Note: the PDK is modified. The flow below ran on ASAP7 with modified .lib files, in which the cells' delays, pin capacitances and power were randomly rescaled. The results are therefore not those of the original ASAP7. The other PDK files (.lef, .gds, wire RC) are unchanged.

===== config.mk =====
export PLATFORM = asap7
export DESIGN_NAME = hgw_sram_fifo_ctrl
export DESIGN_NICKNAME = d
export VERILOG_FILES = /design/src/rtl/hgw_sram_fifo_ctrl.sv
export SDC_FILE = /design/constraint.sdc
export NUM_CORES = 1
export LEC_CHECK = 0
export BC_NLDM_LIB_FILES = /design/modified/asap7sc7p5t_AO_RVT_FF_nldm_211120.lib /design/modified/asap7sc7p5t_INVBUF_RVT_FF_nldm_220122.lib /design/modified/asap7sc7p5t_OA_RVT_FF_nldm_211120.lib /design/modified/asap7sc7p5t_SIMPLE_RVT_FF_nldm_211120.lib /design/modified/asap7sc7p5t_SEQ_RVT_FF_nldm_220123.lib
export BUFFER_PORTS_ARGS = -buffer_cell BUFx3_ASAP7_75t_R
export CAP_MARGIN = 0
export CORE_MARGIN = 1.2
export CORE_UTILIZATION = 58
export CORNER = BC
export CTS_CLUSTER_DIAMETER = 40
export DETAILED_ROUTE_END_ITERATION = 8
export PLACE_DENSITY = 0.89
export SYNTH_ARGS = -nofsm -noshare
export SYNTH_HDL_FRONTEND = slang
export SYNTH_SLANG_ARGS = --single-unit

===== constraint.sdc =====
# times in ps, capacitances in fF
create_clock -name clk -period 580 [get_ports clk]
set_input_delay 58 -clock clk [delete_from_list [all_inputs] [get_ports clk]]
set_output_delay 58 -clock clk [all_outputs]
set_load 0.5 [all_outputs]

===== src/rtl/hgw_sram_fifo_ctrl.sv =====
// hgw_sram_fifo_ctrl: FIFO of D+2 words kept in an external single-port SRAM (ce/we active-high, 1-cycle read) plus a 2-entry output skid buffer.
// Latency: a word accepted in cycle t on an empty FIFO shows out_valid in t+3; with both sides busy the SRAM alternates write/read (1 word per 2 cycles).
// Backpressure: in_ready drops when the SRAM is full or a read holds priority; reads pause while the skid buffer plus in-flight read would exceed 2. Optional flush port under HGW_SRAM_FIFO_FLUSH_EN.
module hgw_sram_fifo_ctrl #(
    parameter int D  = 128,
    parameter int W  = 32,
    parameter int AW = $clog2(D)
) (
    input  logic          clk,
    input  logic          rst,
`ifdef HGW_SRAM_FIFO_FLUSH_EN
    input  logic          flush,
`endif
    input  logic          in_valid,
    output logic          in_ready,
    input  logic [W-1:0]  in_data,
    output logic          out_valid,
    input  logic          out_ready,
    output logic [W-1:0]  out_data,
    output logic          sram_ce,
    output logic          sram_we,
    output logic [AW-1:0] sram_addr,
    output logic [W-1:0]  sram_wdata,
    input  logic [W-1:0]  sram_rdata,
    output logic [AW+1:0] count,
    output logic          full,
    output logic          empty
);

    localparam logic [AW:0]   MEM_FULL = (AW+1)'(D);
    localparam logic [AW+1:0] CAP      = (AW+2)'(D + 2);

    logic [AW-1:0] wptr;
    logic [AW-1:0] rptr;
    logic [AW:0]   mem_cnt;
    logic          rd_inflight;
    logic [1:0]    ob_cnt;
    logic [W-1:0]  ob_tail;
    logic          rr;          // 0: read wins the next contention, 1: write wins
    logic          clr;         // clears pointers/counters this edge (reset or flush)
    logic          rd_want;
    logic          wr_go;
    logic          rd_go;
    logic          pop;
    logic          push;

`ifdef HGW_SRAM_FIFO_FLUSH_EN
    assign clr = rst | flush;
`else
    assign clr = rst;
`endif

    // A read is only worth issuing if its data is guaranteed a slot in the skid buffer.
    assign rd_want = (mem_cnt != '0) && (({1'b0, ob_cnt} + {2'b00, rd_inflight}) < 3'd2);

    assign in_ready = !clr && (mem_cnt != MEM_FULL) && !(rd_want && !rr);
    assign wr_go    = in_valid && in_ready;
    assign rd_go    = !clr && rd_want && !wr_go;

    // Address/wdata are don't-care while ce is low, so a plain mux suffices.
    assign sram_ce    = wr_go | rd_go;
    assign sram_we    = wr_go;
    assign sram_addr  = wr_go ? wptr : rptr;
    assign sram_wdata = in_data;

    assign out_valid = (ob_cnt != 2'd0);
    assign pop       = out_valid && out_ready;
    assign push      = rd_inflight;

    assign count = {1'b0, mem_cnt} + {{(AW+1){1'b0}}, rd_inflight} + {{AW{1'b0}}, ob_cnt};
    assign full  = (count == CAP);
    assign empty = (count == '0);

    // SRAM-side bookkeeping: pointers, word count, read-in-flight flag and round-robin bit.
    always_ff @(posedge clk) begin
        if (clr) begin
            wptr        <= '0;
            rptr        <= '0;
            mem_cnt     <= '0;
            rd_inflight <= 1'b0;
            rr          <= 1'b0;
        end else begin
            if (wr_go) begin
                wptr    <= wptr + 1'b1;
                mem_cnt <= mem_cnt + 1'b1;
            end else if (rd_go) begin
                rptr    <= rptr + 1'b1;
                mem_cnt <= mem_cnt - 1'b1;
            end
            rd_inflight <= rd_go;
            if (rd_want && wr_go) begin
                rr <= 1'b0;
            end else if (rd_go && in_valid) begin
                rr <= 1'b1;
            end
        end
    end

    // Two-entry in-order skid buffer; out_data is the registered head, ob_tail the second slot.
    always_ff @(posedge clk) begin
        if (rst) begin
            ob_cnt   <= 2'd0;
            out_data <= '0;
            ob_tail  <= '0;
        end else if (clr) begin
            ob_cnt <= 2'd0;     // flush drops contents but leaves out_data as-is
        end else begin
            case (ob_cnt)
                2'd0: begin
                    if (push) begin
                        out_data <= sram_rdata;
                        ob_cnt   <= 2'd1;
                    end
                end
                2'd1: begin
                    if (push && pop) begin
                        out_data <= sram_rdata;
                    end else if (push) begin
                        ob_tail <= sram_rdata;
                        ob_cnt  <= 2'd2;
                    end else if (pop) begin
                        ob_cnt <= 2'd0;
                    end
                end
                default: begin
                    if (pop) begin
                        out_data <= ob_tail;
                        if (push) begin
                            ob_tail <= sram_rdata;
                        end else begin
                            ob_cnt <= 2'd1;
                        end
                    end
                end
            endcase
        end
    end

endmodule


===== asap7_excerpts/config.mk =====
# From asap7/config.mk (excerpt)
# A value set with ?= is a default, which the design's own settings replace.
export DONT_USE_CELLS          = *x1p*_ASAP7* *xp*_ASAP7*
export DONT_USE_CELLS          += SDF* ICG*
export MIN_ROUTING_LAYER       ?= M2
export MIN_CLK_ROUTING_LAYER   ?= M4
export MAX_ROUTING_LAYER       ?= M7

===== asap7_excerpts/tech.lef =====
# From asap7/lef/asap7_tech_1x_201209.lef (excerpt)
LAYER M2
  TYPE ROUTING ;
  DIRECTION HORIZONTAL ;
  WIDTH 0.018 ;
  PITCH 0.045 0.036 ;
END M2
LAYER M3
  TYPE ROUTING ;
  DIRECTION VERTICAL ;
  PITCH 0.036 ;
  WIDTH 0.018 ;
END M3
LAYER M4
  TYPE ROUTING ;
  DIRECTION HORIZONTAL ;
  PITCH 0.048 ;
  WIDTH 0.024 ;
END M4
LAYER M5
  TYPE ROUTING ;
  DIRECTION VERTICAL ;
  PITCH 0.048 ;
  WIDTH 0.024 ;
END M5
LAYER M6
  TYPE ROUTING ;
  DIRECTION HORIZONTAL ;
  PITCH 0.064 ;
  WIDTH 0.032 ;
END M6
LAYER M7
  TYPE ROUTING ;
  DIRECTION VERTICAL ;
  PITCH 0.064 ;
  WIDTH 0.032 ;
  TYPE ROUTING ;
  DIRECTION VERTICAL ;
END M7
# From asap7/lef/asap7sc7p5t_28_R_1x_220121a.lef (excerpt)
SITE asap7sc7p5t
  CLASS CORE ;
  SIZE 0.054 BY 0.270 ;
END asap7sc7p5t

===== asap7_excerpts/setRC.tcl =====
# From asap7/setRC.tcl (excerpt)
# Resistance in kohm and capacitance in fF, per um of wire. Final timing uses extracted values instead.
set_layer_rc -layer M2 -resistance 4.62311E-02 -capacitance 1.84542E-01
set_layer_rc -layer M3 -resistance 3.63251E-02 -capacitance 1.53955E-01
set_layer_rc -layer M4 -resistance 2.03083E-02 -capacitance 1.89434E-01
set_layer_rc -layer M5 -resistance 1.93005E-02 -capacitance 1.71593E-01
set_layer_rc -layer M6 -resistance 1.18619E-02 -capacitance 1.76146E-01
set_layer_rc -layer M7 -resistance 1.25311E-02 -capacitance 1.47030E-01
set_wire_rc -signal -resistance 3.23151E-02 -capacitance 1.73323E-01
set_wire_rc -clock -resistance 5.13971E-02 -capacitance 1.44549E-01

===== asap7_excerpts/modified/cells.lib =====
/* Modified .lib (not the original ASAP7 values) */
/* Excerpt of the modified library that the flow read. Cells: for some kinds of gate, the type with
   the most instances after synthesis (run 1). Some cells of the worst setup path after layout (run
   1) are included. Delay tables are given for some arcs of that path, cut to the rows and columns
   near its slews and loads. Further tables are examples, with their first few index points only.
   Units and nominal conditions, the same in each file, are given once. Other cells, attributes and
   tables are omitted. */
/* /design/modified/asap7sc7p5t_AO_RVT_FF_nldm_211120.lib (modified) */
library (asap7sc7p5t_AO_RVT_FF_nldm_211120) {
  delay_model : table_lookup;
  capacitive_load_unit (1,ff);
  leakage_power_unit : "1pW";
  time_unit : "1ps";
  voltage_unit : "1V";
  input_threshold_pct_fall : 50;
  input_threshold_pct_rise : 50;
  nom_voltage : 0.77;
  output_threshold_pct_fall : 50;
  output_threshold_pct_rise : 50;
  slew_lower_threshold_pct_fall : 10;
  slew_lower_threshold_pct_rise : 10;
  slew_upper_threshold_pct_fall : 90;
  slew_upper_threshold_pct_rise : 90;
  lu_table_template (delay_template_7x7_x1) {
    variable_1 : input_net_transition;
    variable_2 : total_output_net_capacitance;
  }
  cell (AOI211x1_ASAP7_75t_R) {
    area : 0.17496;
    leakage_power () {
      value : 41.9963;
    }
    pin (Y) {
      direction : output;
      function : "(!A1 * !B * !C) + (!A2 * !B * !C)";
      max_capacitance : 46.08;
      timing () {
        related_pin : "A1";
        timing_sense : negative_unate;
        timing_type : combinational;
        cell_fall (delay_template_7x7_x1) {
          index_1 ("10, 20");
          index_2 ("1.44, 2.88, 5.76");
          values ( \
            "12.4173, 17.261, 26.7468", \
            "14.0172, 18.8436, 28.3996" \
          );
        }
      }
    }
    pin (A1) {
      direction : input;
      capacitance : 1.03482;
      rise_capacitance : 1.02502;
      fall_capacitance : 1.03482;
    }
    pin (A2) {
      direction : input;
      capacitance : 1.12661;
      rise_capacitance : 1.10874;
      fall_capacitance : 1.12661;
    }
    pin (B) {
      direction : input;
      capacitance : 1.10183;
      rise_capacitance : 1.0834;
      fall_capacitance : 1.10183;
    }
    pin (C) {
      direction : input;
      capacitance : 1.19744;
      rise_capacitance : 1.19744;
      fall_capacitance : 1.19557;
    }
  }
}
/* /design/modified/asap7sc7p5t_INVBUF_RVT_FF_nldm_220122.lib (modified) */
library (asap7sc7p5t_INVBUF_RVT_FF_nldm_211120) {
  lu_table_template (delay_template_7x7_x1) {
    variable_1 : input_net_transition;
    variable_2 : total_output_net_capacitance;
  }
  cell (BUFx2_ASAP7_75t_R) {
    area : 0.0729;
    leakage_power () {
      value : 94.8067;
    }
    pin (Y) {
      direction : output;
      function : "A";
      max_capacitance : 92.16;
    }
    pin (A) {
      direction : input;
      capacitance : 0.623205;
      rise_capacitance : 0.623205;
      fall_capacitance : 0.622842;
    }
  }
  cell (BUFx3_ASAP7_75t_R) {
    area : 0.08748;
    pin (Y) {
      direction : output;
      function : "A";
      max_capacitance : 92.16;
      timing () {
        related_pin : "A";
        timing_sense : positive_unate;
        timing_type : combinational;
        cell_rise (delay_template_7x7_x1) {
          index_1 ("20, 40");
          index_2 ("1.44, 2.88");
          values ( \
            "10.2866, 11.3718", \
            "12.608, 13.7335" \
          );
        }
      }
    }
    pin (A) {
      direction : input;
      capacitance : 0.748994;
      rise_capacitance : 0.748835;
      fall_capacitance : 0.748994;
    }
  }
  cell (INVx1_ASAP7_75t_R) {
    area : 0.04374;
    leakage_power () {
      value : 30.9854;
    }
    pin (Y) {
      direction : output;
      function : "!A";
      max_capacitance : 46.08;
    }
    pin (A) {
      direction : input;
      capacitance : 0.676879;
      rise_capacitance : 0.676841;
      fall_capacitance : 0.676879;
    }
  }
  cell (INVx3_ASAP7_75t_R) {
    area : 0.0729;
    pin (Y) {
      direction : output;
      function : "!A";
      max_capacitance : 92.16;
      timing () {
        related_pin : "A";
        timing_sense : negative_unate;
        timing_type : combinational;
        cell_fall (delay_template_7x7_x1) {
          index_1 ("40, 80, 160");
          index_2 ("23.04, 46.08");
          values ( \
            "26.3883, 40.7941", \
            "34.3733, 51.5172", \
            "44.8777, 67.4648" \
          );
        }
      }
    }
    pin (A) {
      direction : input;
      capacitance : 1.93986;
      rise_capacitance : 1.93908;
      fall_capacitance : 1.93986;
    }
  }
}
/* /design/modified/asap7sc7p5t_OA_RVT_FF_nldm_211120.lib (modified) */
library (asap7sc7p5t_OA_RVT_FF_nldm_211120) {
  lu_table_template (delay_template_7x7_x1) {
    variable_1 : input_net_transition;
    variable_2 : total_output_net_capacitance;
  }
  power_lut_template (power_template_7x7_x1) {
    variable_1 : input_transition_time;
    variable_2 : total_output_net_capacitance;
  }
  cell (OA211x2_ASAP7_75t_R) {
    area : 0.11664;
    leakage_power () {
      value : 94.4882;
    }
    pin (Y) {
      direction : output;
      function : "(A1 * B * C) + (A2 * B * C)";
      max_capacitance : 92.16;
      timing () {
        related_pin : "A1";
        timing_sense : positive_unate;
        timing_type : combinational;
        cell_rise (delay_template_7x7_x1) {
          index_1 ("5, 10, 20");
          index_2 ("1.44, 2.88, 5.76");
          values ( \
            "13.7449, 15.7929, 19.1754", \
            "14.7529, 16.7329, 20.1317", \
            "16.6936, 18.7217, 22.1077" \
          );
        }
      }
      internal_power () {
        related_pin : "C";
        when : "(!A1 * A2 * B)";
        rise_power (power_template_7x7_x1) {
          index_1 ("5, 10");
          index_2 ("1.44, 2.88, 5.76");
          values ( \
            "0.176566, 0.181182, 0.188286", \
            "0.174928, 0.179388, 0.186554" \
          );
        }
      }
    }
    pin (A1) {
      direction : input;
      capacitance : 0.524931;
      rise_capacitance : 0.52054;
      fall_capacitance : 0.524931;
    }
    pin (A2) {
      direction : input;
      capacitance : 0.553306;
      rise_capacitance : 0.552965;
      fall_capacitance : 0.553306;
    }
    pin (B) {
      direction : input;
      capacitance : 0.423906;
      rise_capacitance : 0.423906;
      fall_capacitance : 0.417382;
    }
    pin (C) {
      direction : input;
      capacitance : 0.433843;
      rise_capacitance : 0.433843;
      fall_capacitance : 0.425968;
    }
  }
}
/* /design/modified/asap7sc7p5t_SIMPLE_RVT_FF_nldm_211120.lib (modified) */
library (asap7sc7p5t_SIMPLE_RVT_FF_nldm_250407) {
  lu_table_template (delay_template_7x7) {
    variable_1 : input_net_transition;
    variable_2 : total_output_net_capacitance;
  }
  power_lut_template (power_template_7x7) {
    variable_1 : input_transition_time;
    variable_2 : total_output_net_capacitance;
  }
  cell (AND3x1_ASAP7_75t_R) {
    area : 0.08748;
    cell_leakage_power : 41.9135;
    leakage_power () {
      value : 41.9135;
    }
    pin (Y) {
      direction : output;
      function : "(A * B * C)";
      max_capacitance : 46.08;
    }
    pin (A) {
      direction : input;
      capacitance : 0.842785;
      rise_capacitance : 0.841624;
      fall_capacitance : 0.842785;
    }
    pin (B) {
      direction : input;
      capacitance : 0.790057;
      rise_capacitance : 0.790057;
      fall_capacitance : 0.775646;
    }
    pin (C) {
      direction : input;
      capacitance : 0.832588;
      rise_capacitance : 0.832588;
      fall_capacitance : 0.817187;
    }
  }
  cell (AND4x2_ASAP7_75t_R) {
    area : 0.11664;
    pin (Y) {
      direction : output;
      function : "(A * B * C * D)";
      max_capacitance : 92.16;
      timing () {
        related_pin : "C";
        timing_sense : positive_unate;
        timing_type : combinational;
        cell_rise (delay_template_7x7) {
          index_1 ("40, 80");
          index_2 ("2.88, 5.76");
          values ( \
            "20.8124, 24.0912", \
            "23.3664, 26.6722" \
          );
        }
      }
    }
    pin (A) {
      direction : input;
      capacitance : 0.847334;
      rise_capacitance : 0.845941;
      fall_capacitance : 0.847334;
    }
    pin (B) {
      direction : input;
      capacitance : 0.791598;
      rise_capacitance : 0.791598;
      fall_capacitance : 0.777504;
    }
    pin (C) {
      direction : input;
      capacitance : 0.788663;
      rise_capacitance : 0.788663;
      fall_capacitance : 0.774112;
    }
    pin (D) {
      direction : input;
      capacitance : 0.811536;
      rise_capacitance : 0.811536;
      fall_capacitance : 0.795764;
    }
  }
  cell (FAx1_ASAP7_75t_R) {
    area : 0.20412;
    cell_leakage_power : 103.255;
    leakage_power () {
      value : 103.255;
    }
    pin (CON) {
      direction : output;
      function : "(!A * !B) + (!A * !CI) + (!B * !CI)";
      max_capacitance : 46.08;
      timing () {
        related_pin : "A";
        timing_sense : negative_unate;
        timing_type : combinational;
        cell_rise (delay_template_7x7) {
          index_1 ("5, 10");
          index_2 ("0.72, 1.44, 2.88");
          values ( \
            "8.84904, 11.2304, 15.9407", \
            "9.70225, 12.0916, 16.8159" \
          );
        }
      }
    }
    pin (SN) {
      direction : output;
      function : "(A * B * !CI) + (A * !B * CI) + (!A * B * CI) + (!A * !B * !CI)";
      max_capacitance : 46.08;
    }
    pin (A) {
      direction : input;
      capacitance : 2.45194;
      rise_capacitance : 2.45194;
      fall_capacitance : 2.44968;
    }
    pin (B) {
      direction : input;
      capacitance : 2.69038;
      rise_capacitance : 2.68645;
      fall_capacitance : 2.69038;
    }
    pin (CI) {
      direction : input;
      capacitance : 1.98155;
      rise_capacitance : 1.97885;
      fall_capacitance : 1.98155;
    }
  }
  cell (NAND2x1_ASAP7_75t_R) {
    area : 0.08748;
    cell_leakage_power : 58.4182;
    leakage_power () {
      value : 58.4182;
    }
    pin (Y) {
      direction : output;
      function : "(!A) + (!B)";
      max_capacitance : 46.08;
      timing () {
        related_pin : "A";
        timing_sense : negative_unate;
        timing_type : combinational;
        cell_rise (delay_template_7x7) {
          index_1 ("40, 80");
          index_2 ("2.88, 5.76");
          values ( \
            "18.6598, 25.1175", \
            "25.2428, 33.6872" \
          );
        }
      }
      internal_power () {
        related_pin : "B";
        rise_power (power_template_7x7) {
          index_1 ("5, 10");
          index_2 ("0.72, 1.44");
          values ( \
            "0.230503, 0.252014", \
            "0.210232, 0.228896" \
          );
        }
      }
    }
    pin (A) {
      direction : input;
      capacitance : 1.51057;
      rise_capacitance : 1.51057;
      fall_capacitance : 1.46343;
    }
    pin (B) {
      direction : input;
      capacitance : 1.51277;
      rise_capacitance : 1.51052;
      fall_capacitance : 1.51277;
    }
  }
  cell (NOR2x1_ASAP7_75t_R) {
    area : 0.08748;
    cell_leakage_power : 28.4412;
    leakage_power () {
      value : 28.4412;
    }
    pin (Y) {
      direction : output;
      function : "(!A * !B)";
      max_capacitance : 46.08;
    }
    pin (A) {
      direction : input;
      capacitance : 1.49253;
      rise_capacitance : 1.44227;
      fall_capacitance : 1.49253;
    }
    pin (B) {
      direction : input;
      capacitance : 1.51274;
      rise_capacitance : 1.51274;
      fall_capacitance : 1.51006;
    }
  }
  cell (NOR3x1_ASAP7_75t_R) {
    area : 0.16038;
    pin (Y) {
      direction : output;
      function : "(!A * !B * !C)";
      max_capacitance : 46.08;
      timing () {
        related_pin : "A";
        timing_sense : negative_unate;
        timing_type : combinational;
        cell_rise (delay_template_7x7) {
          index_1 ("40, 80, 160");
          index_2 ("5.76, 11.52, 23.04");
          values ( \
            "22.878, 34.4342, 57.2151", \
            "29.0549, 43.1783, 66.3925", \
            "36.9153, 55.3484, 83.8136" \
          );
        }
      }
    }
    pin (A) {
      direction : input;
      capacitance : 1.96627;
      rise_capacitance : 1.96627;
      fall_capacitance : 1.95981;
    }
    pin (B) {
      direction : input;
      capacitance : 1.91319;
      rise_capacitance : 1.84569;
      fall_capacitance : 1.91319;
    }
    pin (C) {
      direction : input;
      capacitance : 1.85936;
      rise_capacitance : 1.78452;
      fall_capacitance : 1.85936;
    }
  }
  cell (OR3x1_ASAP7_75t_R) {
    area : 0.08748;
    cell_leakage_power : 45.1402;
    leakage_power () {
      value : 45.1402;
    }
    pin (Y) {
      direction : output;
      function : "(A) + (B) + (C)";
      max_capacitance : 46.08;
      timing () {
        related_pin : "A";
        timing_sense : positive_unate;
        timing_type : combinational;
        cell_rise (delay_template_7x7) {
          index_1 ("5, 10");
          index_2 ("0.72, 1.44");
          values ( \
            "5.69175, 6.87768", \
            "6.49355, 7.68098" \
          );
        }
      }
    }
    pin (A) {
      direction : input;
      capacitance : 0.758286;
      rise_capacitance : 0.758286;
      fall_capacitance : 0.756862;
    }
    pin (B) {
      direction : input;
      capacitance : 0.711297;
      rise_capacitance : 0.697694;
      fall_capacitance : 0.711297;
    }
    pin (C) {
      direction : input;
      capacitance : 0.749671;
      rise_capacitance : 0.734469;
      fall_capacitance : 0.749671;
    }
  }
  cell (XOR2x2_ASAP7_75t_R) {
    area : 0.16038;
    cell_leakage_power : 123.022;
    leakage_power () {
      value : 123.022;
    }
    pin (Y) {
      direction : output;
      function : "(A * !B) + (!A * B)";
      max_capacitance : 92.16;
      timing () {
        related_pin : "A";
        timing_sense : non_unate;
        timing_type : combinational;
        cell_rise (delay_template_7x7) {
          index_1 ("5, 10");
          index_2 ("1.44, 2.88");
          values ( \
            "15.0214, 16.7025", \
            "15.9756, 17.6594" \
          );
        }
      }
    }
    pin (A) {
      direction : input;
      capacitance : 1.5037;
      rise_capacitance : 1.38727;
      fall_capacitance : 1.5037;
    }
    pin (B) {
      direction : input;
      capacitance : 1.63343;
      rise_capacitance : 1.63343;
      fall_capacitance : 1.62355;
    }
  }
}
/* /design/modified/asap7sc7p5t_SEQ_RVT_FF_nldm_220123.lib (modified) */
library (asap7sc7p5t_SEQ_RVT_FF_nldm_220123) {
  lu_table_template (delay_template_7x7) {
    variable_1 : input_net_transition;
    variable_2 : total_output_net_capacitance;
  }
  power_lut_template (passive_power_template_7x1) {
    variable_1 : input_transition_time;
  }
  cell (DFFHQNx1_ASAP7_75t_R) {
    area : 0.2916;
    leakage_power () {
      value : 134.121;
    }
    pin (QN) {
      direction : output;
      function : "IQN";
      max_capacitance : 46.08;
      timing () {
        related_pin : "CLK";
        timing_sense : non_unate;
        timing_type : rising_edge;
        cell_rise (delay_template_7x7) {
          index_1 ("10, 20");
          index_2 ("5.76, 11.52, 23.04");
          values ( \
            "35.1181, 45.6593, 65.7198", \
            "36.8206, 47.3522, 67.419" \
          );
        }
      }
    }
    pin (CLK) {
      direction : input;
      capacitance : 0.574211;
      rise_capacitance : 0.569194;
      fall_capacitance : 0.574211;
      internal_power () {
        when : "(!D * !QN)";
        fall_power (passive_power_template_7x1) {
          index_1 ("5, 10, 20");
          values ( \
            "0.46716, 0.463389, 0.460033" \
          );
        }
      }
    }
    pin (D) {
      direction : input;
      capacitance : 0.683485;
      rise_capacitance : 0.683485;
      fall_capacitance : 0.681182;
    }
    ff (IQN,IQNN) {
      clocked_on : "CLK";
      next_state : "!D";
    }
  }
}

# results with the modified .lib
==> After elaboration in Yosys (flattened, before gate mapping) <==
Cells that the tools add are included.
{ "totals": {"output_inout_bits": 86, "register_bits": 90, "input_bits": 68, "word_cells": 72} }
{ "op_classes": {"n_reduce_logical": 27, "addsub": 7, "n_bitwise": 3, "n_lt_le_gt_ge": 1, "muxes": 18, "n_eq_ne": 8} }
{ "ops": {"columns": ["op", "count"], "rows": [
  ["$mux W32", 6],
  ["$pmux W32 S2", 2],
  ["$mux W8", 2],
  ["$add A7 B1 Y7 const B", 2],
  ["$mux W2", 6],
  ["$logic_and A1 B1 Y1", 11],
  ["$add A8 B1 Y9", 1],
  ["$add A9 B2 Y9", 1],
  ["$eq A9 B8 Y1 const B", 1],
  ["$logic_not A9 Y1", 1],
  ["$add A8 B1 Y8 const B", 1],
  ["$ne A8 B8 Y1 const B", 1],
  ["$reduce_bool A8 Y1", 1],
  ["$sub A8 B1 Y8 const B", 1],
  ["$mux W7", 1],
  ["$ne A2 B2 Y1 const B", 3],
  ["$reduce_and A3 Y1", 2],
  ["$reduce_bool A2 Y1", 3],
  ["$reduce_and A5 Y1", 1],
  ["$logic_not A1 Y1", 4],
  ["$pmux W2 S2", 1],
  ["$add A2 B1 Y3", 1],
  ["$lt A3 B2 Y1 const B", 1],
  ["$ne A3 B1 Y1 const B", 1],
  ["8 further kinds", 9]
]} }

==> Logic depth before layout (Yosys ltp) <==
Gate-level depths: netlist (run 1).
{ "depth": {"depth_word": 11, "ltp_mapped": 13, "ltp_nobuf": 9} }

==> Worst setup path after synthesis (run 1) <==
OpenSTA, ideal clock, no wires.
{ "synth_path": {"path_kind": "input port to flip-flop", "start": "in rst", "end": "reg mem_cnt[6]", "arrival_time_ps": 201.8, "path_stages": 12, "required_time_ps": 570.0, "setup_time_ps": 10.0, "path_buffers": 3, "slack_ps": 368.2, "cell_sequence": "INVx1 > NAND2x1 > NOR3x1 > INVx3 > BUFx6f > BUFx3 > FAx1 > BUFx2 > OR5x1 > NOR2x1 > OAI21x1 > AOI21x1"} }
{ "synth_via": {"elab_chain_cells": 7, "elab_cells_between_ends": 9} }
{ "synth_rtl": {"columns": ["item", "line", "source"], "rows": [
  ["start: declaration", "10", "input logic rst,"],
  ["$logic_not A1 Y1", "56, 58", null],
  ["$logic_and A1 B1 Y1 (2 in series)", "56", "assign in_ready = !clr && (mem_cnt != MEM_FULL) && !(rd_want && !rr);"],
  ["$logic_and A1 B1 Y1", "57", "assign wr_go = in_valid && in_ready;"],
  ["$logic_not A1 Y1", "58", "assign rd_go = !clr && rd_want && !wr_go;"],
  ["$logic_and A1 B1 Y1", "58", null],
  ["$reduce_bool A2 Y1 (no source line)", null, null],
  ["end signal: assignment", "85", "mem_cnt <= mem_cnt + 1'b1;"],
  ["end signal: assignment", "88", "mem_cnt <= mem_cnt - 1'b1;"],
  ["end: declaration", "35", "logic [AW:0] mem_cnt;"]
]} }
Several ways; a longest one is shown, not always the timed one.
A chain may end at the register's enable or synchronous reset.

==> Worst setup path in the final report (run 1) <==
{ "layout_path": {"start": "reg mem_cnt[3]", "end": "out sram_ce"} }
{ "layout_via": {"elab_chain_cells": 9, "elab_cells_between_ends": 12} }
{ "layout_rtl": {"columns": ["item", "line", "source"], "rows": [
  ["$reduce_bool A8 Y1", "54", "assign rd_want = (mem_cnt != '0) && (({1'b0, ob_cnt} + {2'b00, rd_inflight}) < 3'd2);"],
  ["$logic_and A1 B1 Y1", "54", null],
  ["$logic_and A1 B1 Y1", "56", null],
  ["$logic_not A1 Y1", "56", null],
  ["$logic_and A1 B1 Y1", "56", null],
  ["$logic_and A1 B1 Y1", "57", null],
  ["$logic_not A1 Y1", "58", null],
  ["$logic_and A1 B1 Y1", "58", null],
  ["$or A1 B1 Y1 (*)", "61", "assign sram_ce = wr_go | rd_go;"],
  ["end: declaration", "20", "output logic sram_ce,"]
]} }
Mark *: on every way between the ends. The rest lies on a longest branch, timed or not.

==> Use of the excerpt's cells after synthesis (run 1) <==
{ "synth_cells_by_type": {"columns": ["cell_type", "count", "area_um2"], "rows": [
  ["DFFHQNx1", 90, 26.244],
  ["NAND2x1", 82, 7.173],
  ["BUFx2", 72, 5.249],
  ["OA211x2", 67, 7.815],
  ["INVx1", 45, 1.968],
  ["AOI211x1", 34, 5.949],
  ["AND3x1", 18, 1.575],
  ["OR3x1", 16, 1.400],
  ["NOR2x1", 9, 0.787],
  ["XOR2x2", 6, 0.962],
  ["FAx1", 3, 0.612],
  ["BUFx3", 3, 0.262],
  ["NOR3x1", 1, 0.160],
  ["AND4x2", 1, 0.117],
  ["INVx3", 1, 0.073],
  ["types not in the excerpt (14)", 76, 8.209],
  ["all cells", 524, 68.555]
]} }

==> Cell delays on the worst setup path of the routed design (run 1) <==
Extracted parasitics: loads include the wires, and delays are computed at the effective capacitance, not at the whole load.
{ "layout_launch": {"path_kind": "flip-flop to output port", "launch_clock_arrival_ps": 30.5} }
{ "layout_path_arcs": {"columns": ["cell_type", "pins", "edge_in_out", "wire_delay_in_ps", "in_slew_ps", "load_cap_fF", "cell_delay_ps"], "rows": [
  ["DFFHQNx1", "CLK -> QN", "rise -> rise", 0.0, 13.6, 10.94, 44.1],
  ["AND4x2", "C -> Y", "rise -> rise", 2.2, 50.3, 4.92, 23.7],
  ["AOI211x1", "A1 -> Y", "rise -> fall", 0.2, 14.6, 4.84, 24.2],
  ["NOR3x1", "A -> Y", "fall -> rise", 0.6, 43.8, 19.59, 47.9],
  ["INVx3", "A -> Y", "rise -> fall", 6.4, 100.9, 27.80, 39.9],
  ["NAND2x1", "A -> Y", "fall -> rise", 2.3, 58.1, 3.88, 24.0],
  ["BUFx3", "A -> Y", "rise -> rise", 0.4, 29.3, 0.62, 10.7]
]} }
{ "layout_path_end": {"arrival_time_ps": 257.2, "required_time_ps": 522.0, "slack_ps": 264.8} }

# results with the modified .lib
==> metrics.md, run 1 <==
| Metric | Value |
|---|---|
| Multi-input gate area | `34.5 sq um` |
| Initial drt markers | `162` |
| Pwr/cell area | `11400 mW/mm^2` |
| Syn avg cell area | `0.131 sq um` |
| Setup TNS | `0 ps` |
| Commonest non-fill, non-tap cell in the layout | `BUFx3` |
| DP Area | `73.0 sq um` |
| DR vias | `4737` |
| Internal | `0.000472 W` |
| Synth warn | `1` |
| Post-synth top area share | `38.3%` |
| I/O pin count | `154` |
| IO Port Bufs | `89` |
| Worst Tran Pin Value | `225 ps` |
| DRT Wirelength | `1.29 mm` |
| Critical path class | `reg2out` |
| Fmax | `3.17 GHz` |
| Worst path arrival time | `257 ps` |
| Post-CTS setup buffer count | `0` |
| Sw Pwr | `0.000381 W` |
| Ordered list of cells on the worst path | `AND4x2 > AOI211x1 > NOR3x1 > INVx3 > NAND2x1 > BUFx3` |
| # resized after CTS | `0` |
| Final setup violation count | `0` |
| Seq/Total Area, Yosys | `38.3%` |
| IR drop worst, VDD | `4.34 mV` |
| Compound-gate portion of the synthesized area | `25.4%` |
| Post-synthesis xor/xnor area fraction | `2.34%` |
| CTS sink cnt | `90` |
| Crit path largest cell delay | `48 ps` |
| Fill count | `571` |
| Sw frac | `44.7%` |
| Min Tclk post-route | `315 ps` |
| Simple-Gate Fraction of Synth Area | `21.7%` |
| Initial Utilization | `60.3%` |
| First-pass GRT wire length | `2.13 mm` |
| Static Leakage | `38.7 nW` |
| RSZ-0062 raised after global routing | `no` |
| Root buffer cell | `BUFx4` |
| Vias in the first global route | `4524` |
| Congestion Overflow GR | `0` |
| Die X-Extent | `13.3 um` |
| CTS Hold Bufs | `0` |
| CP max stage cell | `NOR3x1` |
| Final Cycle Share | `54.3%` |
| TritonCTS Buffers | `9` |
| Die height | `13.3 um` |
| Top cells by area, synth | `DFFHQNx1 (38%), OA211x2 (11%), NAND2x1 (10%)` |
| Worst skew pair latency | `31 ps` |
| Mean routed wirelength per cell | `2.04 um` |
| Worst-path maximum fanout | `24` |
| Combinational power share | `50.2%` |
| Reg power frac | `33.0%` |
| # DRC | `0` |
| RePlAce Congestion | `0.557` |
| Max clock buf depth | `2` |
| H-tree depth | `3` |
| Main combinational cell family by area after synthesis | `compound AO/OA/AOI/OAI gates` |
| Final Skew | `2.31 ps` |
| Total GRT Usage | `8.85%` |
| Yosys reg bits | `90` |
| Hold Crit Class | `reg2reg` |
| WP data required | `522 ps` |
| Syn Nets | `595` |
| Max-slew violation count | `0` |
| Register area | `26.2 sq um` |
| DIE AREA | `176 sq um` |
| Dominant cell type by area after synthesis | `DFFHQNx1` |
| Clock transition at path regs | `14 ps` |
| Adder-cell share of the synthesized area | `0.893%` |
| Startpoint types | `flop` |
| Clock Power Share | `16.8%` |
| CTS tree | `done` |
| Post-DP HPWL | `893 um` |
| Drt via density | `7.52` |
| Layout cell share with drive strength beyond 1 | `38.0%` |
| Outcome | `complete, no violations` |
| Area growth from synthesis to final layout | `8.98%` |
| Post-Synthesis Cell Area | `68.6 sq um` |
| Placeable Area | `114 sq um` |
| Final-report hold violation count | `0` |
| Netlist cell types | `29` |
| Worst setup EP type | `output pin` |
| Cell row count | `39` |
| Post-DRT Antenna Nets | `0` |
| # diodes | `0` |
| Most frequent cells in the layout | `BUFx3 (91), DFFHQNx1 (90), NAND2x1 (82), OA211x2 (67), INVx1 (45)` |
| Max-slew headroom | `29.8%` |
| DR pass1 iterations | `4` |
| Maximum number of pins on one net before global-route repair | `65` |
| Design area | `74.7 sq um` |
| Post-synthesis cell count | `524` |
| Layout Nets | `620` |
| Max Cap Viol | `0` |
[synthesized netlist by cell type]
| library cell | instances |
|---|---|
| DFFHQNx1 | 90 |
| NAND2x1 | 82 |
| BUFx2 | 72 |
| OA211x2 | 67 |
| INVx1 | 45 |
| AOI211x1 | 34 |
| AND3x1 | 18 |
| AND2x2 | 17 |
| OR3x1 | 16 |
| AOI21x1 | 12 |
| NOR2x1 | 9 |
| OR4x1 | 9 |
| OAI21x1 | 8 |
| AO21x1 | 6 |
| XOR2x2 | 6 |
| AND4x1 | 5 |
| OA21x2 | 4 |
| OR5x1 | 4 |
| XNOR2x2 | 4 |
| BUFx3 | 3 |
| FAx1 | 3 |
| BUFx6f | 2 |
| OR2x2 | 2 |
| AND3x2 | 1 |
| AND4x2 | 1 |
| AO31x2 | 1 |
| AO32x1 | 1 |
| INVx3 | 1 |
| NOR3x1 | 1 |
[power groups by stage]
| stage | sequential [W] | clock (W) | combinational (W) |
|---|---|---|---|
| 3_5_place_dp | 0.000286 | 0 | 0.000427 |
| 3_3_place_gp | 0.000285 | 0 | 0.000423 |
| 6_report | 0.000281 | 0.000144 | 0.000428 |
| 4_1_cts | 0.000281 | 0.000144 | 0.000429 |
| 5_1_grt | 0.000285 | 0.000152 | 0.000449 |
| 2_1_floorplan | 0.000258 | 0 | 0.000355 |
[final timing paths]
| check | from | slack (ps) | end | cells past startpoint |
|---|---|---|---|---|
| worst max-delay path | mem_cnt[3] | 265 | sram_ce | 6 |
| worst min-delay path | out_data[8] | 28 | out_data[8] | 1 |
| worst max register to register | ob_cnt[1] | 294 | mem_cnt[6] | 9 |
| worst min register to register | out_data[8] | 28 | out_data[8] | 1 |
[worst max-delay path: cells and delay by family (launching register included)]
family	cells	cell delay (ps)
buf+inv	2	51
flops	1	44
compound gates	1	24
simple gates	3	96
[kinds of logic after synthesis]
kind of cell	count (synthesis)
AND/OR/NAND/NOR	165
buffers and inverters	123
flip-flops	90
adder cells (fa/ha/maj)	3
XOR/XNOR	10
AO/OA/AOI/OAI	133
[registers in the layout, summed over array words and instances (netlist names)]
name      cells
rptr          7
rr            1
out_data     32
wptr          7
ob_tail      32
mem_cnt       8
push          1
ob_cnt        2
[stage by stage]
step           instances  utilization, %  hold WS (ps)  worst slack [ps]  total power (W)
6_report             630            65.7          28.3               265         0.000853
5_1_grt              630            65.7          29.4               255         0.000886
4_1_cts              630            65.7          28.5               270         0.000854
3_5_place_dp         616            64.2          28.2               278         0.000713
3_3_place_gp         616            64.2          28.1               277         0.000707
2_1_floorplan        524               -          27.4               368         0.000613
[layer usage]
layer  up-vias  global-route usage, %  wire length, um  share of wire [%]
M1        1809                      -                -                  -
M6           0                  0.210                2               0.16
M4          96                   2.88              118                9.2
M2        2512                   20.1              494                 38
M7           -                      0                0                  0
M3         308                   17.1              617                 48
M5          12                   3.12               53                4.1
[cell type report]
cell class / instances / share of cell area (%)
clock inverter: 4 / 0.468
multi-input combinational: 311 / 46.2
clock buffer: 10 / 1.81
inverter: 46 / 2.73
timing repair buffer: 91 / 10.7
sequential: 90 / 35.1
tap: 78 / 3.04
No activity file was read; power rests on OpenSTA's default activity.
==> run 2, diff against run 1 <==
CORE_UTILIZATION = 48   (was 58)
PLACE_DENSITY = 0.79   (was 0.89)
clock period = 265 ps   (was 580 ps; I/O delays follow)
# results with the modified .lib
==> run 2 against run 1 <==
  * Clock-buffer cell count down 1
  * Flip-flop and latch count stayed put
  * Sequential share of layout area is 0.43 points lower
  * Utilization shrank 11 points
  * Worst hold slack got worse by 20 ps
  * Die area up 17%
  * Design area grew 1.3%
==> metrics.md, run 2 (synthesis gave the netlist of run 1 again) <==
| Metric | Value |
|---|---|
| Cells on worst reg2reg path | `9` |
| DR vias | `4665` |
| Max Cap Viol | `0` |
| Commonest non-fill, non-tap cell in the layout | `BUFx3` |
| Sw frac | `46.0%` |
| Die height | `14.4 um` |
| WP data required | `239 ps` |
| Layout cell share with drive strength beyond 1 | `39.2%` |
| Max-slew headroom | `53.7%` |
| Post-DP HPWL | `884 um` |
| Maximum number of pins on one net before global-route repair | `72` |
| Total GRT Usage | `7.77%` |
| Clock transition at path regs | `15 ps` |
| TritonCTS Buffers | `9` |
| Final-report hold violation count | `0` |
| Critical Path End | `sram_ce` |
| FF-to-FF End | `mem_cnt[6]` |
| I/O pin count | `154` |
| # diodes | `0` |
| Worst setup EP type | `output pin` |
| IO Port Bufs | `89` |
| Vias in the first global route | `4674` |
| CTS Hold Bufs | `0` |
| Layout Nets | `627` |
| Congestion Overflow GR | `0` |
| DRT Wirelength | `1.29 mm` |
| Min Tclk post-route | `228 ps` |
| CTS tree | `done` |
| Reg power frac | `33.1%` |
| Drt via density | `7.21` |
| DP Area | `73.9 sq um` |
| CTS sink cnt | `90` |
| Combinational power share | `51.2%` |
| Internal | `0.000994 W` |
| Fmax | `4.39 GHz` |
| Area growth from synthesis to final layout | `10.4%` |
| Most frequent cells in the layout | `BUFx3 (97), DFFHQNx1 (89), NAND2x1 (82), OA211x2 (67), INVx1 (45)` |
| DR pass1 iterations | `4` |
| Max-slew violation count | `0` |
| Placeable Area | `138 sq um` |
| Startpoint types | `flop` |
| Final setup violation count | `0` |
| Top Registers | `ob_tail: 32 flops, out_data: 32 flops, mem_cnt: 8 flops` |
| Mean routed wirelength per cell | `1.99 um` |
| Worst Tran Pin Value | `148 ps` |
| Outcome | `complete, no violations` |
| Setup TNS | `0 ps` |
| Worst path arrival time | `201 ps` |
| IR drop worst, VDD | `6.76 mV` |
| Initial drt markers | `71` |
| First-pass GRT wire length | `2.15 mm` |
| Post-DRT Antenna Nets | `0` |
| Pwr/cell area | `24300 mW/mm^2` |
| Final Cycle Share | `85.9%` |
| Clock Power Share | `15.7%` |
| Die X-Extent | `14.4 um` |
| Design area | `75.7 sq um` |
| Root buffer cell | `BUFx4` |
| Final Skew | `2.49 ps` |
| Power Total | `0.00184 W` |
| Initial Utilization | `49.7%` |
| Crit path from | `mem_cnt[3]` |
| Cell row count | `43` |
| DIE AREA | `206 sq um` |
| # resized after CTS | `0` |
| Worst skew pair latency | `32 ps` |
| Critical path class | `reg2out` |
| RePlAce Congestion | `0.532` |
| Worst-path maximum fanout | `23` |
| Post-CTS setup buffer count | `0` |
| FF-to-FF Start | `mem_cnt[3]` |
| RSZ-0062 raised after global routing | `no` |
| H-tree depth | `3` |
| Hold Crit Class | `in2reg` |
| Fill count | `692` |
| Static Leakage | `39.4 nW` |
| Setup slack, reg-to-reg | `65 ps` |
| Max clock buf depth | `2` |
| # DRC | `0` |
| Sw Pwr | `0.000847 W` |
==> run 2: power by group through the flow <==
stage | Sequential [W] | Clock, W | Combinational (W)
floorplan | 0.000564 | 0 | 0.000777
global placement | 0.000619 | 0 | 0.000938
detailed placement | 0.000621 | 0 | 0.000946
CTS | 0.000610 | 0.000292 | 0.000951
global route | 0.000620 | 0.000306 | 0.000996
finish | 0.000610 | 0.000289 | 0.000943
==> run 2: routing by layer <==
| layer | track usage [%] | vias to the layer above | wire length, um |
|---|---|---|---|
| M2 | 17.2 | 2487 | 504 |
| M3 | 15.5 | 237 | 627 |
| M1 | - | 1825 | - |
| M7 | 0 | - | 0 |
| M5 | 2.69 | 18 | 56 |
| M4 | 2.35 | 98 | 98 |
| M6 | 0.272 | 0 | 2 |
==> run 2: worst min path at each step <==
stage	from	to	slack, ps	cells past startpoint
after floorplan	out_data[0]	out_data[0]	27	1
after global placement	out_data[10]	out_data[10]	28	1
after detailed placement	out_data[31]	out_data[31]	28	1
after CTS	sram_rdata[10]	ob_tail[10]	8	2
after global routing	sram_rdata[12]	ob_tail[12]	6	2
final	sram_rdata[31]	ob_tail[31]	8	2
==> run 2: stage by stage <==
step | worst slack (ps) | util [%] | std cells | hold WS, ps
global route | 29.1 | 54.9 | 647 | 6.50
global placement | 69.3 | 53.6 | 631 | 28.1
floorplan | 55.1 | - | 524 | 27.4
finish | 37.5 | 54.9 | 647 | 8.32
detailed placement | 65.1 | 53.6 | 631 | 28.1
CTS | 38.3 | 54.9 | 647 | 7.51
==> run 2: final cells by class <==
class	instances	area [sq um]	share of cell area (%)
clock inverter	7	0.831	1.10
inverter	46	2.04	2.70
sequential	90	26.3	34.7
clock buffer	9	0.919	1.21
multi-input combinational	311	34.5	45.6
timing repair buffer	98	8.63	11.4
tap	86	2.51	3.31
==> run 2: worst max-delay path: stages (launching register included) <==
cell      delay (ps)
DFFHQNx1          44
AND4x2            23
AOI211x1          24
NOR3x1            16
INVx3              7
BUFx3             20
NAND2x1           20
BUFx3             11
==> run 3, diff against run 2 <==
CORE_UTILIZATION = 49   (was 48)
CTS_BUF_LIST = BUFx8_ASAP7_75t_R   (was not set)
MAX_ROUTING_LAYER = M5   (was not set)
PLACE_DENSITY = 0.8   (was 0.79)
# results with the modified .lib
==> run 3 against run 2 <==
  * Maximum frequency down 0.90%
  * Critical endpoint is now full
  * Utilization up 1.1 points
  * Critical path type unchanged
  * Wire length grew 0.78%
  * Via count decreased by 0.84%
  * Final cell count is 0.15% lower
  * Sequential power grew 1%
  * Die area is 1.7% lower
==> metrics.md, run 3 (synthesis gave the netlist of run 1 again) <==
| Metric | Value |
|---|---|
| Outcome | `complete, no violations` |
| Post-CTS setup buffer count | `0` |
| IO Port Bufs | `89` |
| Startpoint types | `flop` |
| Initial Utilization | `50.2%` |
| Static Leakage | `40.4 nW` |
| GRT Max-Usage Layer | `M2` |
| Final setup violation count | `0` |
| Die X-Extent | `14.2 um` |
| H-tree depth | `3` |
| Maximum number of pins on one net before global-route repair | `65` |
| Worst-path maximum fanout | `10` |
| Ordered list of cells on the worst path | `INVx1 > FAx1 > OR3x1 > OR2x2 > OR3x1 > AND2x2 > NOR2x1 > AND3x1 > BUFx3` |
| Final Skew | `1.93 ps` |
| RePlAce Congestion | `0.595` |
| Max clock buf depth | `2` |
| CP delay by family, top | `simple AND/OR/NAND/NOR gates` |
| Total GRT Usage | `10.6%` |
| Crit path largest cell delay | `44 ps` |
| CP bufs+invs | `2` |
| Final Cycle Share | `86.6%` |
| Commonest non-fill, non-tap cell in the layout | `BUFx3` |
| Post-DRT Antenna Nets | `0` |
| Critical path class | `reg2out` |
| First-pass GRT wire length | `2.14 mm` |
| Most common cell on crit path | `OR3x1` |
| Power Total | `0.00193 W` |
| Final-report hold violation count | `0` |
| IR drop worst, VDD | `7.60 mV` |
| CTS sink cnt | `90` |
| Placeable Area | `137 sq um` |
| Final WS setup | `35.4 ps` |
| Post-DP HPWL | `912 um` |
| Max-slew headroom | `65.2%` |
| Register area | `26.2 sq um` |
| Layout Nets | `626` |
| Pwr/cell area | `25200 mW/mm^2` |
| Layout cell share with drive strength beyond 1 | `38.8%` |
| Multi-input gate area | `34.5 sq um` |
| RSZ-0062 raised after global routing | `no` |
| WHS | `14.1 ps` |
| Worst path arrival time | `203 ps` |
| M3 Use GR | `16.2%` |
| Fill count | `650` |
| Initial drt markers | `101` |
| Most frequent cells in the layout | `BUFx3 (94), DFFHQNx1 (90), NAND2x1 (82), OA211x2 (67), INVx1 (46)` |
| Mean routed wirelength per cell | `2.01 um` |
| Min Tclk post-route | `230 ps` |
| Congestion Overflow GR | `0` |
| CTS Hold Bufs | `0` |
| DRT Wirelength | `1.30 mm` |
| Clock transition at path regs | `10 ps` |
| Die height | `14.2 um` |
| Cell row count | `43` |
| Max-slew violation count | `0` |
| Hold Crit Class | `in2reg` |
| Place WS | `64.1 ps` |
| Worst Tran Pin Value | `111 ps` |
| Max Cap Viol | `0` |
| Top Registers | `ob_tail: 32 flops, out_data: 32 flops, mem_cnt: 8 flops` |
| # DRC | `0` |
| WP data required | `239 ps` |
| M2 usage | `17.3%` |
| Fmax | `4.36 GHz` |
| Worst skew pair latency | `27 ps` |
| Drt via density | `7.16` |
| Area growth from synthesis to final layout | `11.5%` |
| DR vias | `4626` |
| # diodes | `0` |
| CTS tree | `done` |
| Worst setup EP type | `output pin` |
| Setup TNS | `0 ps` |
| DIE AREA | `202 sq um` |
| I/O pin count | `154` |
| # resized after CTS | `0` |
| Vias in the first global route | `4480` |
| DR pass1 iterations | `4` |
| CP max stage cell | `DFFHQNx1` |
| Root buffer cell | `BUFx8` |
| TritonCTS Buffers | `9` |
| Global Route M4 Usage | `3.10%` |
-- run 3: cell types whose count changed in the layout (fill, tap and decap cells not counted), moves of 2 or more --
cell / before / now
BUFx3: 97 / 94
BUFx4: 9 / 0
INVx3: 5 / 3
BUFx8: 0 / 11
BUFx6f: 1 / 3
-- run 3: layer usage --
metal	wire [um]	share of wire, %
M7	0	0
M6	0	0
M5	62	4.8
M4	128	9.8
M3	623	48
M2	485	37
-- run 3: cell type report --
class | instances | share of cell area (%)
multi-input combinational | 311 | 45.1
clock inverter | 5 | 0.782
sequential | 90 | 34.3
inverter | 46 | 2.67
tap | 86 | 3.28
timing repair buffer | 97 | 11.3
clock buffer | 11 | 2.52
-- run 3: final timing paths --
| check | slack, ps | cells past startpoint | start | to |
|---|---|---|---|---|
| min | 14 | 2 | sram_rdata[13] | ob_tail[13] |
| min reg2reg | 28 | 1 | out_data[17] | out_data[17] |
| max reg2reg | 67 | 9 | mem_cnt[5] | mem_cnt[4] |
| max | 35 | 9 | ob_cnt[1] | full |
-- run 3: report_power, final --
part	total (W)	leakage (nW)	switching (W)	internal, W
clock	0.000371	2.08	0.000199	0.000171
sequential	0.000616	13.1	0.000146	0.000470
combinational	0.000942	25.2	0.000499	0.000443
-- run 3: worst reg2reg max path, stage delays in order (launching register included) --
cell	delay (ps)
DFFHQNx1	46
AND3x1	21
AOI211x1	25
NOR3x1	16
INVx3	7
FAx1	28
NAND2x1	8
OR4x1	20
AO31x2	14
AOI21x1	7
-- run 3: through the flow --
step           utilization (%)  area, sq um  cells
2_1_floorplan                -         68.6    524
3_3_place_gp              54.1         73.9    630
3_5_place_dp              54.1         73.9    630
4_1_cts                   55.9         76.5    646
5_1_grt                   55.9         76.5    646
6_report                  55.9         76.5    646
